--- config.mk ---
export PLATFORM = asap7
export DESIGN_NAME = mem_access_unit
export DESIGN_NICKNAME = d
export VERILOG_FILES = /design/src/rtl/mem_access_unit.sv
export SDC_FILE = /design/constraint.sdc
export NUM_CORES = 1
export LEC_CHECK = 0
export BUFFER_PORTS_ARGS = -buffer_cell BUFx2_ASAP7_75t_R
export CAP_MARGIN = 20
export CORE_UTILIZATION = 35
export CORNER = TC
export DETAILED_ROUTE_END_ITERATION = 6
export PLACE_DENSITY = 0.71
export SYNTH_ARGS = -nofsm -noshare
export SYNTH_HDL_FRONTEND = slang
export SYNTH_SLANG_ARGS = --single-unit
--- constraint.sdc ---
# times in ps, capacitances in fF
create_clock -name clk -period 260 [get_ports clk]
set_clock_uncertainty 5 [all_clocks]
set_input_delay 13 -clock clk [delete_from_list [all_inputs] [get_ports clk]]
set_output_delay 13 -clock clk [all_outputs]
set_load 2 [all_outputs]
--- src/rtl/mem_access_unit.sv ---
// Load/store access unit: one request at a time, full-word memory accesses,
// read-modify-write for sb/sh, sign/zero-extended load data, error reporting.
module mem_access_unit #(
    parameter int WORD_SIZE = 32
) (
    input  logic                 clk,
    input  logic                 rst,
    input  logic                 req_valid,
    output logic                 req_ready,
    input  logic                 req_write,
    input  logic [2:0]           req_funct3,
    input  logic [WORD_SIZE-1:0] req_addr,
    input  logic [WORD_SIZE-1:0] req_wdata,
    output logic                 resp_valid,
    output logic [WORD_SIZE-1:0] resp_rdata,
    output logic                 resp_err,
    output logic [WORD_SIZE-1:0] mem_addr,
    output logic                 mem_write_en,
    output logic [WORD_SIZE-1:0] mem_write_data,
    input  logic [WORD_SIZE-1:0] mem_data,
    output logic [2:0]           dbg_state
);

    // Handshake: a request transfers on a rising edge where req_valid and
    // req_ready are both 1; req_ready stays low until the response pulse ends.
    typedef enum logic [2:0] {IDLE, LOAD, MERGE, WRITE, RESP} state_t;

    state_t         state;
    logic [2:0]     funct3_q;
    logic [15:0]    wdata_q;
    logic           we_q;
    logic           req_bad;
    logic [WORD_SIZE-1:0] load_ext;
    logic [WORD_SIZE-1:0] merged;

    assign dbg_state    = state;
    assign mem_write_en = we_q & ~rst;

    // Illegal funct3 for the direction, or misaligned half/word access.
    always_comb begin
        req_bad = 1'b0;
        case (req_funct3)
            3'b000:  req_bad = 1'b0;
            3'b001:  req_bad = req_addr[0];
            3'b010:  req_bad = |req_addr[1:0];
            3'b100:  req_bad = req_write;
            3'b101:  req_bad = req_write | req_addr[0];
            default: req_bad = 1'b1;
        endcase
    end

    always_comb begin
        load_ext = mem_data;
        case (funct3_q)
            3'b000:  load_ext = {{(WORD_SIZE-8){mem_data[7]}}, mem_data[7:0]};
            3'b001:  load_ext = {{(WORD_SIZE-16){mem_data[15]}}, mem_data[15:0]};
            3'b100:  load_ext = {{(WORD_SIZE-8){1'b0}}, mem_data[7:0]};
            3'b101:  load_ext = {{(WORD_SIZE-16){1'b0}}, mem_data[15:0]};
            default: load_ext = mem_data;
        endcase
    end

    assign merged = funct3_q[0] ? {mem_data[WORD_SIZE-1:16], wdata_q[15:0]}
                                : {mem_data[WORD_SIZE-1:8], wdata_q[7:0]};

    always_ff @(posedge clk) begin
        if (rst) begin
            state          <= IDLE;
            req_ready      <= 1'b1;
            resp_valid     <= 1'b0;
            resp_err       <= 1'b0;
            resp_rdata     <= '0;
            mem_addr       <= '0;
            mem_write_data <= '0;
            we_q           <= 1'b0;
            funct3_q       <= 3'b000;
            wdata_q        <= 16'h0000;
        end else begin
            resp_valid <= 1'b0;
            we_q       <= 1'b0;
            case (state)
                IDLE: begin
                    if (req_valid) begin
                        funct3_q  <= req_funct3;
                        wdata_q   <= req_wdata[15:0];
                        mem_addr  <= req_addr;
                        req_ready <= 1'b0;
                        if (req_bad) begin
                            state      <= RESP;
                            resp_valid <= 1'b1;
                            resp_err   <= 1'b1;
                            resp_rdata <= '0;
                        end else if (!req_write) begin
                            state <= LOAD;
                        end else if (req_funct3 == 3'b010) begin
                            state          <= WRITE;
                            we_q           <= 1'b1;
                            mem_write_data <= req_wdata;
                        end else begin
                            state <= MERGE;
                        end
                    end
                end
                LOAD: begin
                    state      <= RESP;
                    resp_valid <= 1'b1;
                    resp_err   <= 1'b0;
                    resp_rdata <= load_ext;
                end
                MERGE: begin
                    state          <= WRITE;
                    we_q           <= 1'b1;
                    mem_write_data <= merged;
                end
                WRITE: begin
                    state      <= RESP;
                    resp_valid <= 1'b1;
                    resp_err   <= 1'b0;
                    resp_rdata <= '0;
                end
                RESP: begin
                    state     <= IDLE;
                    req_ready <= 1'b1;
                end
                default: begin
                    state     <= IDLE;
                    req_ready <= 1'b1;
                end
            endcase
        end
    end

endmodule

# After elaboration in Yosys (flattened, before gate mapping)
# Index checks and enable logic that the tools add are counted.
# word_totals
reg_bits	122
input_bits	103
elab_cells	72
# op_classes
n_eq_ne	15
muxes	29
bitwise_logic	4
n_reduce_logical	14
# ops
op	n
$mux 32	6
$pmux 32 s4	1
$pmux 32 s3	1
$pmux 32 s2	1
$mux 16	1
$eq 3x3->1 const B	4
$mux 1	10
$ne 2x2->1 const B	5
$eq 3x1->1 const B	3
$eq 3x2->1 const B	3
$logic_not 3->1	3
$pmux 3 s3	1
$pmux 1 s2	4
$mux 3	2
$reduce_and 3->1	2
$pmux 1 s5	1
$reduce_and 5->1	1
$reduce_and 2->1	2
$reduce_bool 2->1	2
$reduce_or 2->1	2
$reduce_bool 3->1	1
$reduce_or 3->1	1
$mux 2	1
$not 1->1	2
other kinds (2)	2

# Logic depth before layout (Yosys ltp)
# Gate-level depths: netlist of the first run.
# depth
depth_word	6
depth_mapped	7

# Worst setup path after synthesis of the first run
# OpenSTA, ideal clock, no wires.
# synth_path
path_kind	register to register
start	reg state[2], in the netlist dbg_state[2]
end	reg mem_write_data[6]
t_arrival_ps	244.9
required_time_ps	234.2
slack_ps	-10.6
path_stages_with_launch	8
n_path_buf	3
path_cell_list	DFFHQNx1 -> BUFx3 -> AND2x2 -> AND2x2 -> BUFx2 -> BUFx3 -> OR4x1 -> OAI21x1
# synth_between
elab_chain_cells	3
word_cells_on_any_way	9
cone_classes	5 x eq/ne; 1 x mux; 3 x reduce/logical
# synth_rtl
item	line	source
from (decl)	28	state_t state;
from (signal assigned)	68	state <= IDLE;
from (signal assigned)	89	state <= RESP;
from (signal assigned)	94	state <= LOAD;
$eq 3x2->1 or $logic_not 3->1 (tied branches)	81	case (state)
$reduce_bool 2->1 (no source line) or $ne 2x2->1 (tied branches)	n/a	
$reduce_and 5->1 (no source line)	n/a	
to (signal assigned)	98	mem_write_data <= req_wdata;
to (signal assigned)	113	mem_write_data <= merged;
to (decl)	19	output logic [WORD_SIZE-1:0] mem_write_data,
# Parallel ways exist; a longest one is shown, timed or not.
# A chain may end at the register's enable or synchronous reset.

# Worst setup path after layout of the first run
# layout_path
start	reg state[1], in the netlist dbg_state[1]
end	reg mem_addr[16]
# layout_between
elab_chain_cells	2
# layout_rtl
item	line	source
$logic_not 3->1	81	
$reduce_and 2->1 (no source line)	n/a	
to (signal assigned)	86	mem_addr <= req_addr;
to (decl)	17	output logic [WORD_SIZE-1:0] mem_addr,
# Every way passes these cells.

==> results.json, run 1 <==
{
  "area_growth_syn_to_layout_pct": 53.6,
  "max_freq_mhz": 3920,
  "core.rowCount": 56,
  "final_max_slew_viol_count": 0,
  "yosys.area.top_type": "DFFHQNx1_ASAP7_75t_R",
  "groute.usage.overall_pct": 9.35,
  "critical_path_peak_fanout": 34,
  "synth_compound_gate_area_share_pct": 28.0,
  "yosys.area_share.adder_pct": 0,
  "global_route_wire_length_before_repair_mm": 3.60,
  "floorplan.initialDensity_pct": 35.5,
  "timing.final.ws_setup_ps": 4.93,
  "timing.hold.worst_endpoint": "resp_rdata[31]$_SDFFE_PP0P_",
  "detailedPlace.worstSlack_ps": 6.31,
  "clk_root_buffer_cell": "BUFx4_ASAP7_75t_R",
  "postSynthCellCount": 641,
  "max-clock-path-buffers": 2,
  "setup_violations": 0,
  "placement.cell_area_um2": 98.7,
  "mappedNetlistNets": 744,
  "period_minus_slack_ps": 255,
  "ff2ff_setup_slack_ps": 5,
  "clk_pin_slew_ps": 14,
  "numCtsBuffers": 17,
  "die_area_um2": 299,
  "reg_to_reg_startpoint": "dbg_state[1]$_SDFFE_PP0P_",
  "vdd.ir_drop.worst_mv": 4.55,
  "nets": 1214,
  "cts-htree-levels": 4,
  "fp.dieW_um": 17.3,
  "globalRoute.busiestLayer": "M2",
  "grt-ovfl-total": 0,
  "power.density_nw_per_um2": 14000,
  "count_of_nets_left_with_antenna_violations_after_detail_routing": 0,
  "hold_start": "mem_data[31]",
  "regToRegEndpoint": "mem_addr[16]$_SDFFE_PP0P_",
  "criticalPathCategory": "reg2reg",
  "gr-usage-m3_pct": 18.0,
  "setup-tns-final_ps": 0,
  "timing.critical_path.required_ps": 324,
  "timing_hold_violations_final": 0,
  "per_cell_routed_wire_length_um": 2.00,
  "cp-start-kind": "flip-flop",
  "grt_start_max_net_pins": 41,
  "yosys.cell_types.count": 26,
  "first_pass_iters": 4,
  "yosysTopAreaCellShare_pct": 43.5,
  "synth_warnings": 1,
  "cts.sink_count": 122,
  "synth.avg_cell_area_um2": 0.128,
  "io-pin-count": 206,
  "gp_routability_congestion": 0.575,
  "drt_drc_violations_left": 0,
  "synthSimpleGateAreaFrac_pct": 17.2,
  "antenna-diode-count": 0,
  "max_slew.worst_pin.slew_ps": 94.2,
  "share_of_layout_cells_above_drive_strength_1_pct": 62.0,
  "vias_in_the_first_global_route": 7237,
  "worst-r2r-cell-count": 5,
  "status": "finished, final reports clean",
  "cts_tree": "built",
  "static-leakage-power_uw": 0.120,
  "globalRoutem2Util_pct": 20.1,
  "synth_seq_area_share_pct": 43.5,
  "route.vias.total": 8074,
  "final_common_cell": "BUFx2_ASAP7_75t_R",
  "gr-usage-m4_pct": 3.54,
  "netlist_area_um2": 81.8,
  "setup.worst_path.end_class": "flip-flop",
  "die_h_um": 17.3,
  "dp.final_hpwl_mm": 1.57,
  "post-cts-setup-buffer-count": 0,
  "first_iter_violations": 189,
  "insertion_delay_of_the_later_clocked_pin_in_the_worst_skew_pair_ps": 83,
  "drt-total-wl_mm": 2.47,
  "avgViaCountPerCell": 6.53,
  "port_buffers": 205,
  "final_design_area_no_fill_um2": 126,
  "final_min_period_over_clock_period_pct": 98.1,
  "layout.cells.most_common_list": "BUFx2_ASAP7_75t_R (483), DFFHQNx1_ASAP7_75t_R (122), INVx1_ASAP7_75t_R (106), OA211x2_ASAP7_75t_R (76), OR2x2_ASAP7_75t_R (43)",
  "unrepaired_setup_endpoints_after_global_routing": "no",
  "synth_comb_area_leader": "compound AO/OA/AOI/OAI gates",
  "whs_path_depth": 5,
  "synth_area_leaders": "DFFHQNx1_ASAP7_75t_R (43%), OA211x2_ASAP7_75t_R (11%), AO32x1_ASAP7_75t_R (5.8%)",
  "cap_violations": 0,
  "synth_seq_cells": 122,
  "relSlewSlack_pct": 70.6,
  "wp_data_arrival_ps": 319,
  "timing.hold.worst.class": "in2reg",
  "synth-xor-area-share_pct": 0,
  "placeable_core_area_um2": 230
}
==> worst max path at each step <==
stage | from | end | slack, ps | depth (start not counted)
after global routing | dbg_state[1]$_SDFFE_PP0P_ | mem_addr[16]$_SDFFE_PP0P_ | 0.003 | 5
after CTS | funct3_q[0]$_SDFFE_PP0P_ | resp_rdata[16]$_SDFFE_PP0P_ | 4 | 5
final | dbg_state[1]$_SDFFE_PP0P_ | mem_addr[16]$_SDFFE_PP0P_ | 5 | 5
after floorplan | dbg_state[2]$_SDFFE_PP0P_ | mem_write_data[30]$_SDFFE_PP0P_ | -4 | 6
after detailed placement | dbg_state[1]$_SDFFE_PP0P_ | mem_write_data[7]$_SDFFE_PP0P_ | 6 | 6
after global placement | dbg_state[1]$_SDFFE_PP0P_ | mem_write_data[2]$_SDFFE_PP0P_ | 9 | 6
==> worst max-delay path, stage by stage, from the launching register on <==
cell	delay, ps
DFFHQNx1_ASAP7_75t_R	57
AND4x2_ASAP7_75t_R	41
BUFx3_ASAP7_75t_R	48
OR2x2_ASAP7_75t_R	36
OA211x2_ASAP7_75t_R	28
BUFx2_ASAP7_75t_R	19
==> through the flow <==
step	utilization [%]	hold slack [ps]	cells	total power, µW
finish	54.6	5.32	1236	1760
global route	54.6	0.506	1236	1800
CTS	51.8	-34.9	1151	1730
detailed placement	42.9	32.0	926	941
global placement	42.9	31.6	926	939
floorplan	-	15.0	641	857
==> area by class of cell <==
type                    instances  area [µm²]
flip-flops and latches        122        35.6
clock buffers                  25        5.76
repair buffers                511        38.4
inverters                     107        4.69
multi-input cells             352        37.1
fillers                      1066         105
well taps                     112        3.27
clock inverters                 7       0.875
==> cell families after synthesis <==
| kind of cell | Yosys count |
|---|---|
| AOI/OAI and AO/OA | 204 |
| buffers and inverters | 167 |
| DFF | 122 |
| and+or+nand+nor | 148 |
==> synthesized netlist by cell type, drive strengths merged <==
master,instances
DFFHQN,122
INV,107
OA211,76
BUF,60
OR2,43
AO32,41
AO21,35
OR3,24
NAND2,21
OAI21,18
OR4,17
AO22,16
OA21,16
NOR2,14
AND2,13
NOR3,8
AND3,4
AND4,3
AND5,1
AO221,1
AOI221,1
==> flip-flops by register name, indices dropped and copies added (netlist names) <==
register / count
resp_valid: 1
resp_rdata: 32
dbg_state: 3
mem_addr: 32
mem_write_data: 32
resp_err: 1
wdata_q: 16
we_q: 1
funct3_q: 3
req_ready: 1
==> routing by layer <==
metal | routed length [µm] | up-vias
M3 | 1200 | 591
M1 | - | 3168
M4 | 281 | 167
M2 | 829 | 4148
M7 | 0 | -
M5 | 165 | 0
M6 | 0 | 0
==> report_power, final <==
part / internal (µW) / leakage (µW) / switching (µW)
Combinational: 220 / 0.0830 / 173
Sequential: 610 / 0.0272 / 16.5
Clock: 482 / 0.00959 / 256
==> repair_timing <==
item                       4_1_cts  5_1_grt
hold buffers                   193       85
setup endpoints to repair        0       29
hold endpoints to repair       121       50
gates resized for setup          0        3
(Power assumes the default switching activity.)
==> inputs of run 2 (changes only) <==
--- a/config.mk
+++ b/config.mk
@@ -10,7 +10,7 @@
 export CORE_UTILIZATION = 35
 export CORNER = TC
 export DETAILED_ROUTE_END_ITERATION = 6
-export PLACE_DENSITY = 0.71
+export PLACE_DENSITY = 0.68
 export SYNTH_ARGS = -nofsm -noshare
 export SYNTH_HDL_FRONTEND = slang
 export SYNTH_SLANG_ARGS = --single-unit
==> constraint.sdc (replaced) <==
# times in ps, capacitances in fF
create_clock -name clk -period 310 [get_ports clk]
set_clock_uncertainty 5 [all_clocks]
set_input_delay 15.5 -clock clk [delete_from_list [all_inputs] [get_ports clk]]
set_output_delay 15.5 -clock clk [all_outputs]
set_load 2 [all_outputs]
==> run 2 against run 1 <==
  * Flip-flop and latch count unchanged
  * Largest power group unchanged
  * Worst setup slack better by 5.8 ps
  * Highest routed layer unchanged
  * Power down 21%
==> results.json, run 2 (synthesis results as in run 1) <==
{
  "status": "finished, final reports clean",
  "hold_start": "mem_data[4]",
  "avgViaCountPerCell": 6.52,
  "global_route_wire_length_before_repair_mm": 3.49,
  "die_h_um": 17.3,
  "clk_pin_slew_ps": 14,
  "port_buffers": 205,
  "drt-total-wl_mm": 2.36,
  "cap_violations": 0,
  "cts_tree": "built",
  "share_comb_of_total_power_pct": 22.3,
  "power_frac_seq_pct": 37.6,
  "groute.usage.overall_pct": 9.09,
  "area_growth_syn_to_layout_pct": 49.8,
  "criticalPathCategory": "reg2reg",
  "dp.final_hpwl_mm": 1.51,
  "gp_routability_congestion": 0.546,
  "timing.hold.worst_endpoint": "resp_rdata[4]$_SDFFE_PP0P_",
  "static-leakage-power_uw": 0.116,
  "setup_violations": 0,
  "relSlewSlack_pct": 69.6,
  "max_freq_mhz": 3340,
  "drt_drc_violations_left": 0,
  "vias_in_the_first_global_route": 7085,
  "netSwitchingPower_uw": 346,
  "max_slew.worst_pin.slew_ps": 97.3,
  "regToRegEndpoint": "mem_write_data[22]$_SDFFE_PP0P_",
  "io-pin-count": 206,
  "fp.dieW_um": 17.3,
  "largestRegisters": "mem_addr x32, mem_write_data x32, resp_rdata x32",
  "grt_start_max_net_pins": 69,
  "critical_path.cell_chain": "AND4x2 > AND5x2 > BUFx6f > OR3x1 > OA211x2 > BUFx2",
  "cts-htree-levels": 4,
  "die_area_um2": 299,
  "numCtsBuffers": 17,
  "first_iter_violations": 139,
  "slowest_delay_ps": 69,
  "floorplan.initialDensity_pct": 35.5,
  "power_switching_share_pct": 24.7,
  "count_of_nets_left_with_antenna_violations_after_detail_routing": 0,
  "reg_to_reg_startpoint": "dbg_state[0]$_SDFFE_PP0P_",
  "insertion_delay_of_the_later_clocked_pin_in_the_worst_skew_pair_ps": 82,
  "route.vias.total": 7911,
  "ff2ff_setup_slack_ps": 11,
  "unrepaired_setup_endpoints_after_global_routing": "no",
  "setup.worst_path.end_class": "flip-flop",
  "core.rowCount": 56,
  "final_common_cell": "BUFx2_ASAP7_75t_R",
  "placeable_core_area_um2": 230,
  "per_cell_routed_wire_length_um": 1.94,
  "max-clock-path-buffers": 2,
  "power.internal_uw": 1050,
  "period_minus_slack_ps": 299,
  "nets": 1191,
  "clockPowerShare_pct": 40.0,
  "dpl.cell_count": 914,
  "first_pass_iters": 4,
  "timing_hold_violations_final": 0,
  "final_min_period_over_clock_period_pct": 96.5,
  "stdcell_count": 1213,
  "timing.final.ws_setup_ps": 10.7,
  "detailedPlace.worstSlack_ps": 13.1,
  "share_of_layout_cells_above_drive_strength_1_pct": 61.1,
  "utilization_pct": 53.3,
  "critical-path-slowest-cell": "AND5x2_ASAP7_75t_R",
  "clk_root_buffer_cell": "BUFx4_ASAP7_75t_R",
  "cp-start-kind": "flip-flop",
  "wp_data_arrival_ps": 364,
  "whs_path_depth": 5,
  "timing.critical_path.required_ps": 375,
  "grt-ovfl-total": 0,
  "timing.hold.worst.class": "in2reg",
  "final_max_slew_viol_count": 0,
  "setup-tns-final_ps": 0,
  "layout.cells.most_common_list": "BUFx2_ASAP7_75t_R (476), DFFHQNx1_ASAP7_75t_R (121), INVx1_ASAP7_75t_R (106), OA211x2_ASAP7_75t_R (76), OR2x2_ASAP7_75t_R (43)",
  "worst-r2r-cell-count": 6,
  "vdd.ir_drop.worst_mv": 3.65,
  "antenna-diode-count": 0,
  "critPathLaunch": "dbg_state[0]$_SDFFE_PP0P_",
  "cts.sink_count": 122,
  "critical_path_peak_fanout": 14,
  "p_total_uw": 1400,
  "power.density_nw_per_um2": 11400
}
## run 2: cell types whose count changed in the layout (fill, tap and decap cells not counted), moves of 2 or more
cell,previous run,this run
BUFx2_ASAP7_75t_R,483,476
BUFx3_ASAP7_75t_R,16,9
BUFx6f_ASAP7_75t_R,11,6
BUFx10_ASAP7_75t_R,19,23
BUFx24_ASAP7_75t_R,4,1
INVx5_ASAP7_75t_R,4,1
INVx3_ASAP7_75t_R,2,0
## run 2: how the worst max path moves through the flow
stage	end	slack [ps]	cells after the start
2_1_floorplan	mem_write_data[6]$_SDFFE_PP0P_	39	7
3_3_place_gp	mem_write_data[25]$_SDFFE_PP0P_	22	4
3_5_place_dp	mem_write_data[16]$_SDFFE_PP0P_	13	4
4_1_cts	mem_write_data[17]$_SDFFE_PP0P_	8	4
5_1_grt	mem_write_data[22]$_SDFFE_PP0P_	4	6
6_report	mem_write_data[22]$_SDFFE_PP0P_	11	6
## run 2: critical path, delay by kind of cell (launching register included)
family | cells | cell delay, ps
DFF | 1 | 66
AOI/OAI and AO/OA | 1 | 25
and+or+nand+nor | 3 | 132
buffers and inverters | 2 | 53
## run 2: routing by layer
layer | vias up | track usage, % | wire, µm
M2 | 4075 | 20.2 | 888
M6 | 0 | 0 | 0
M3 | 559 | 16.8 | 1090
M7 | - | 0 | 0
M5 | 0 | 4.54 | 138
M4 | 154 | 3.32 | 236
M1 | 3123 | - | -
## run 2: stage by stage
step,area (µm²),hold slack (ps)
after floorplan,81.8,17.5
after global placement,97.4,34.0
after detailed placement,97.4,34.4
after CTS,117,-32.8
after global routing,123,-1.08
final,123,3.15
## run 2: what timing repair did
action	4_1_cts	5_1_grt
setup buffers	0	0
gates resized for setup	0	1
hold endpoints to repair	120	49
setup endpoints to repair	0	15
hold buffers	190	76
## run 2: power by group through the flow
stage | logic, µW | clock network (µW) | registers (µW)
after floorplan | 181 | 0 | 538
after global placement | 243 | 0 | 539
after detailed placement | 243 | 0 | 540
after CTS | 292 | 563 | 526
after global routing | 326 | 579 | 527
final | 312 | 559 | 526
## run 2: layout make-up
| type | instances | area [µm²] |
|---|---|---|
| fill | 1169 | 108 |
| tap | 112 | 3.27 |
| inverter | 107 | 4.69 |
| clock buffer | 31 | 5.63 |
| timing repair buffer | 487 | 36.2 |
| multi-input combinational | 353 | 37.1 |
| sequential | 122 | 35.6 |
| clock inverter | 1 | 0.102 |
==> inputs of run 3 (changes only) <==
--- a/config.mk
+++ b/config.mk
@@ -6,7 +6,7 @@
 export NUM_CORES = 1
 export LEC_CHECK = 0
 export BUFFER_PORTS_ARGS = -buffer_cell BUFx2_ASAP7_75t_R
-export CAP_MARGIN = 20
+export CORE_ASPECT_RATIO = 1.25
 export CORE_UTILIZATION = 35
 export CORNER = TC
 export DETAILED_ROUTE_END_ITERATION = 6
==> run 3 against run 2 <==
  * The run now ends with negative setup slack unresolved
  * Worst setup slack got worse by 19 ps
  * Cell area increased by 1.3%
  * Routed wire length increased by 1.6%
  * Hold slack got worse by 1.6 ps
  * Combinational power increased by 3%
  * Non-clock buffer count increased by 10
  * Flip-flop and latch count unchanged
  * Critical path type unchanged
==> results.json, run 3 (synthesis results as in run 1) <==
{
  "criticalPathCategory": "reg2reg",
  "per_cell_routed_wire_length_um": 1.94,
  "power_switching_share_pct": 27.3,
  "antenna-diode-count": 0,
  "whs_path_depth": 6,
  "period_minus_slack_ps": 318,
  "share_comb_of_total_power_pct": 22.8,
  "timing.hold.worst.class": "in2reg",
  "core.rowCount": 63,
  "wp_data_arrival_ps": 388,
  "route.vias.total": 8000,
  "layout.cells.most_common_list": "BUFx2_ASAP7_75t_R (478), DFFHQNx1_ASAP7_75t_R (122), INVx1_ASAP7_75t_R (106), OA211x2_ASAP7_75t_R (76), OR2x2_ASAP7_75t_R (43)",
  "clockPowerShare_pct": 39.8,
  "port_buffers": 205,
  "regToRegEndpoint": "mem_write_data[19]$_SDFFE_PP0P_",
  "first_iter_violations": 211,
  "dpl.cell_count": 931,
  "max_slew.worst_pin.slew_ps": 108,
  "relSlewSlack_pct": 66.1,
  "die_h_um": 19.1,
  "count_of_nets_left_with_antenna_violations_after_detail_routing": 0,
  "final_min_period_over_clock_period_pct": 103,
  "first_pass_iters": 4,
  "vias_in_the_first_global_route": 7274,
  "num-fill-cells": 1228,
  "max_freq_mhz": 3140,
  "cts.sink_count": 122,
  "die_area_um2": 299,
  "placeable_core_area_um2": 231,
  "clk_root_buffer_cell": "BUFx4_ASAP7_75t_R",
  "status": "complete, but fails checks",
  "area_growth_syn_to_layout_pct": 51.8,
  "detailedPlace.worstSlack_ps": 14.3,
  "dp.final_hpwl_mm": 1.53,
  "final_common_cell": "BUFx2_ASAP7_75t_R",
  "cts_tree": "built",
  "power_frac_seq_pct": 37.4,
  "numCtsBuffers": 17,
  "largestRegisters": "mem_addr x32, mem_write_data x32, resp_rdata x32",
  "violations": "negative setup slack",
  "power.density_nw_per_um2": 11300,
  "critPathLaunch": "dbg_state[1]$_SDFFE_PP0P_",
  "global_route_wire_length_before_repair_mm": 3.54,
  "power.internal_uw": 1020,
  "avgViaCountPerCell": 6.47,
  "critical_path_peak_fanout": 43,
  "static-leakage-power_uw": 0.116,
  "fp.dieW_um": 15.7,
  "drt-total-wl_mm": 2.40,
  "timing_hold_violations_final": 0,
  "final_max_slew_viol_count": 0,
  "grt_start_max_net_pins": 68,
  "drt_drc_violations_left": 0,
  "worst-r2r-cell-count": 6,
  "timing.final.ws_setup_ps": -8.41,
  "share_of_layout_cells_above_drive_strength_1_pct": 61.4,
  "unrepaired_setup_endpoints_after_global_routing": "no",
  "max-clock-path-buffers": 2,
  "timing.critical_path.required_ps": 380,
  "cap_violations": 0,
  "stdcell_count": 1236,
  "cts-htree-levels": 4,
  "setup.worst_path.end_class": "flip-flop",
  "multi_input_comb_area_um2": 37.0,
  "hold_start": "req_wdata[1]",
  "grt-ovfl-total": 0,
  "timing.hold.worst_endpoint": "mem_write_data[1]$_SDFFE_PP0P_",
  "groute.usage.overall_pct": 9.22,
  "insertion_delay_of_the_later_clocked_pin_in_the_worst_skew_pair_ps": 82,
  "floorplan.initialDensity_pct": 35.4,
  "gp_routability_congestion": 0.564,
  "setup_violations": 30,
  "io-pin-count": 206,
  "nets": 1200,
  "seq_area_um2": 35.6,
  "vdd.ir_drop.worst_mv": 4.09,
  "cp-start-kind": "flip-flop",
  "clk_pin_slew_ps": 16,
  "ff2ff_setup_slack_ps": -8,
  "netSwitchingPower_uw": 383,
  "reg_to_reg_startpoint": "dbg_state[1]$_SDFFE_PP0P_"
}
[run 3: timing repair]
item / in CTS / in global routing
resized for setup: 0 / 3
endpoints found under the setup margin: 0 / 25
setup buffers: 0 / 0
hold buffers: 195 / 78
endpoints found under the hold margin: 121 / 49
[run 3: metrics by stage]
step	utilization, %	hold WS [ps]	setup TNS (ps)	total power, µW	area [µm²]
after global routing	53.7	0.124	0	1440	124
final	53.7	1.57	-179	1400	124
after floorplan	-	17.5	0	718	81.8
after CTS	51.2	-35.0	0	1390	118
after global placement	42.3	34.1	0	783	97.9
after detailed placement	42.3	34.4	0	784	97.9
[run 3: layout make-up]
type	count	area share, %
clock buffers	21	3.67
clock inverters	11	1.43
inverters	107	3.78
multi-input cells	352	29.8
flip-flops and latches	122	28.6
well taps	126	2.96
repair buffers	497	29.7
[run 3: worst max-delay path, stage by stage (launching register included)]
cell	delay [ps]
DFFHQNx1_ASAP7_75t_R	56
BUFx8_ASAP7_75t_R	35
INVx1_ASAP7_75t_R	35
AND2x2_ASAP7_75t_R	40
BUFx6f_ASAP7_75t_R	31
OR3x1_ASAP7_75t_R	35
OA211x2_ASAP7_75t_R	35
[run 3: power groups by stage]
| stage | Clock, µW | Sequential (µW) | Combinational [µW] |
|---|---|---|---|
| 6_report | 559 | 525 | 320 |
| 2_1_floorplan | 0 | 538 | 181 |
| 3_3_place_gp | 0 | 540 | 244 |
| 3_5_place_dp | 0 | 540 | 244 |
| 4_1_cts | 564 | 525 | 297 |
| 5_1_grt | 579 | 525 | 335 |
[run 3: how the worst max path moves through the flow]
stage	slack, ps	cells past startpoint	to
2_1_floorplan	39	7	mem_write_data[6]$_SDFFE_PP0P_
3_3_place_gp	20	4	mem_write_data[28]$_SDFFE_PP0P_
3_5_place_dp	14	4	mem_write_data[28]$_SDFFE_PP0P_
4_1_cts	8	4	mem_write_data[29]$_SDFFE_PP0P_
5_1_grt	0.5	4	mem_write_data[29]$_SDFFE_PP0P_
6_report	-8	6	mem_write_data[19]$_SDFFE_PP0P_
[run 3: metal layers]
metal | wire length (µm) | track usage, % | vias up | share of wire (%)
M1 | - | - | 3140 | -
M2 | 808 | 18.6 | 4176 | 34
M3 | 1200 | 18.7 | 514 | 50
M4 | 225 | 3.39 | 170 | 9.4
M5 | 162 | 4.32 | 0 | 6.8
M6 | 0 | 0 | 0 | 0
M7 | 0 | 0 | - | 0
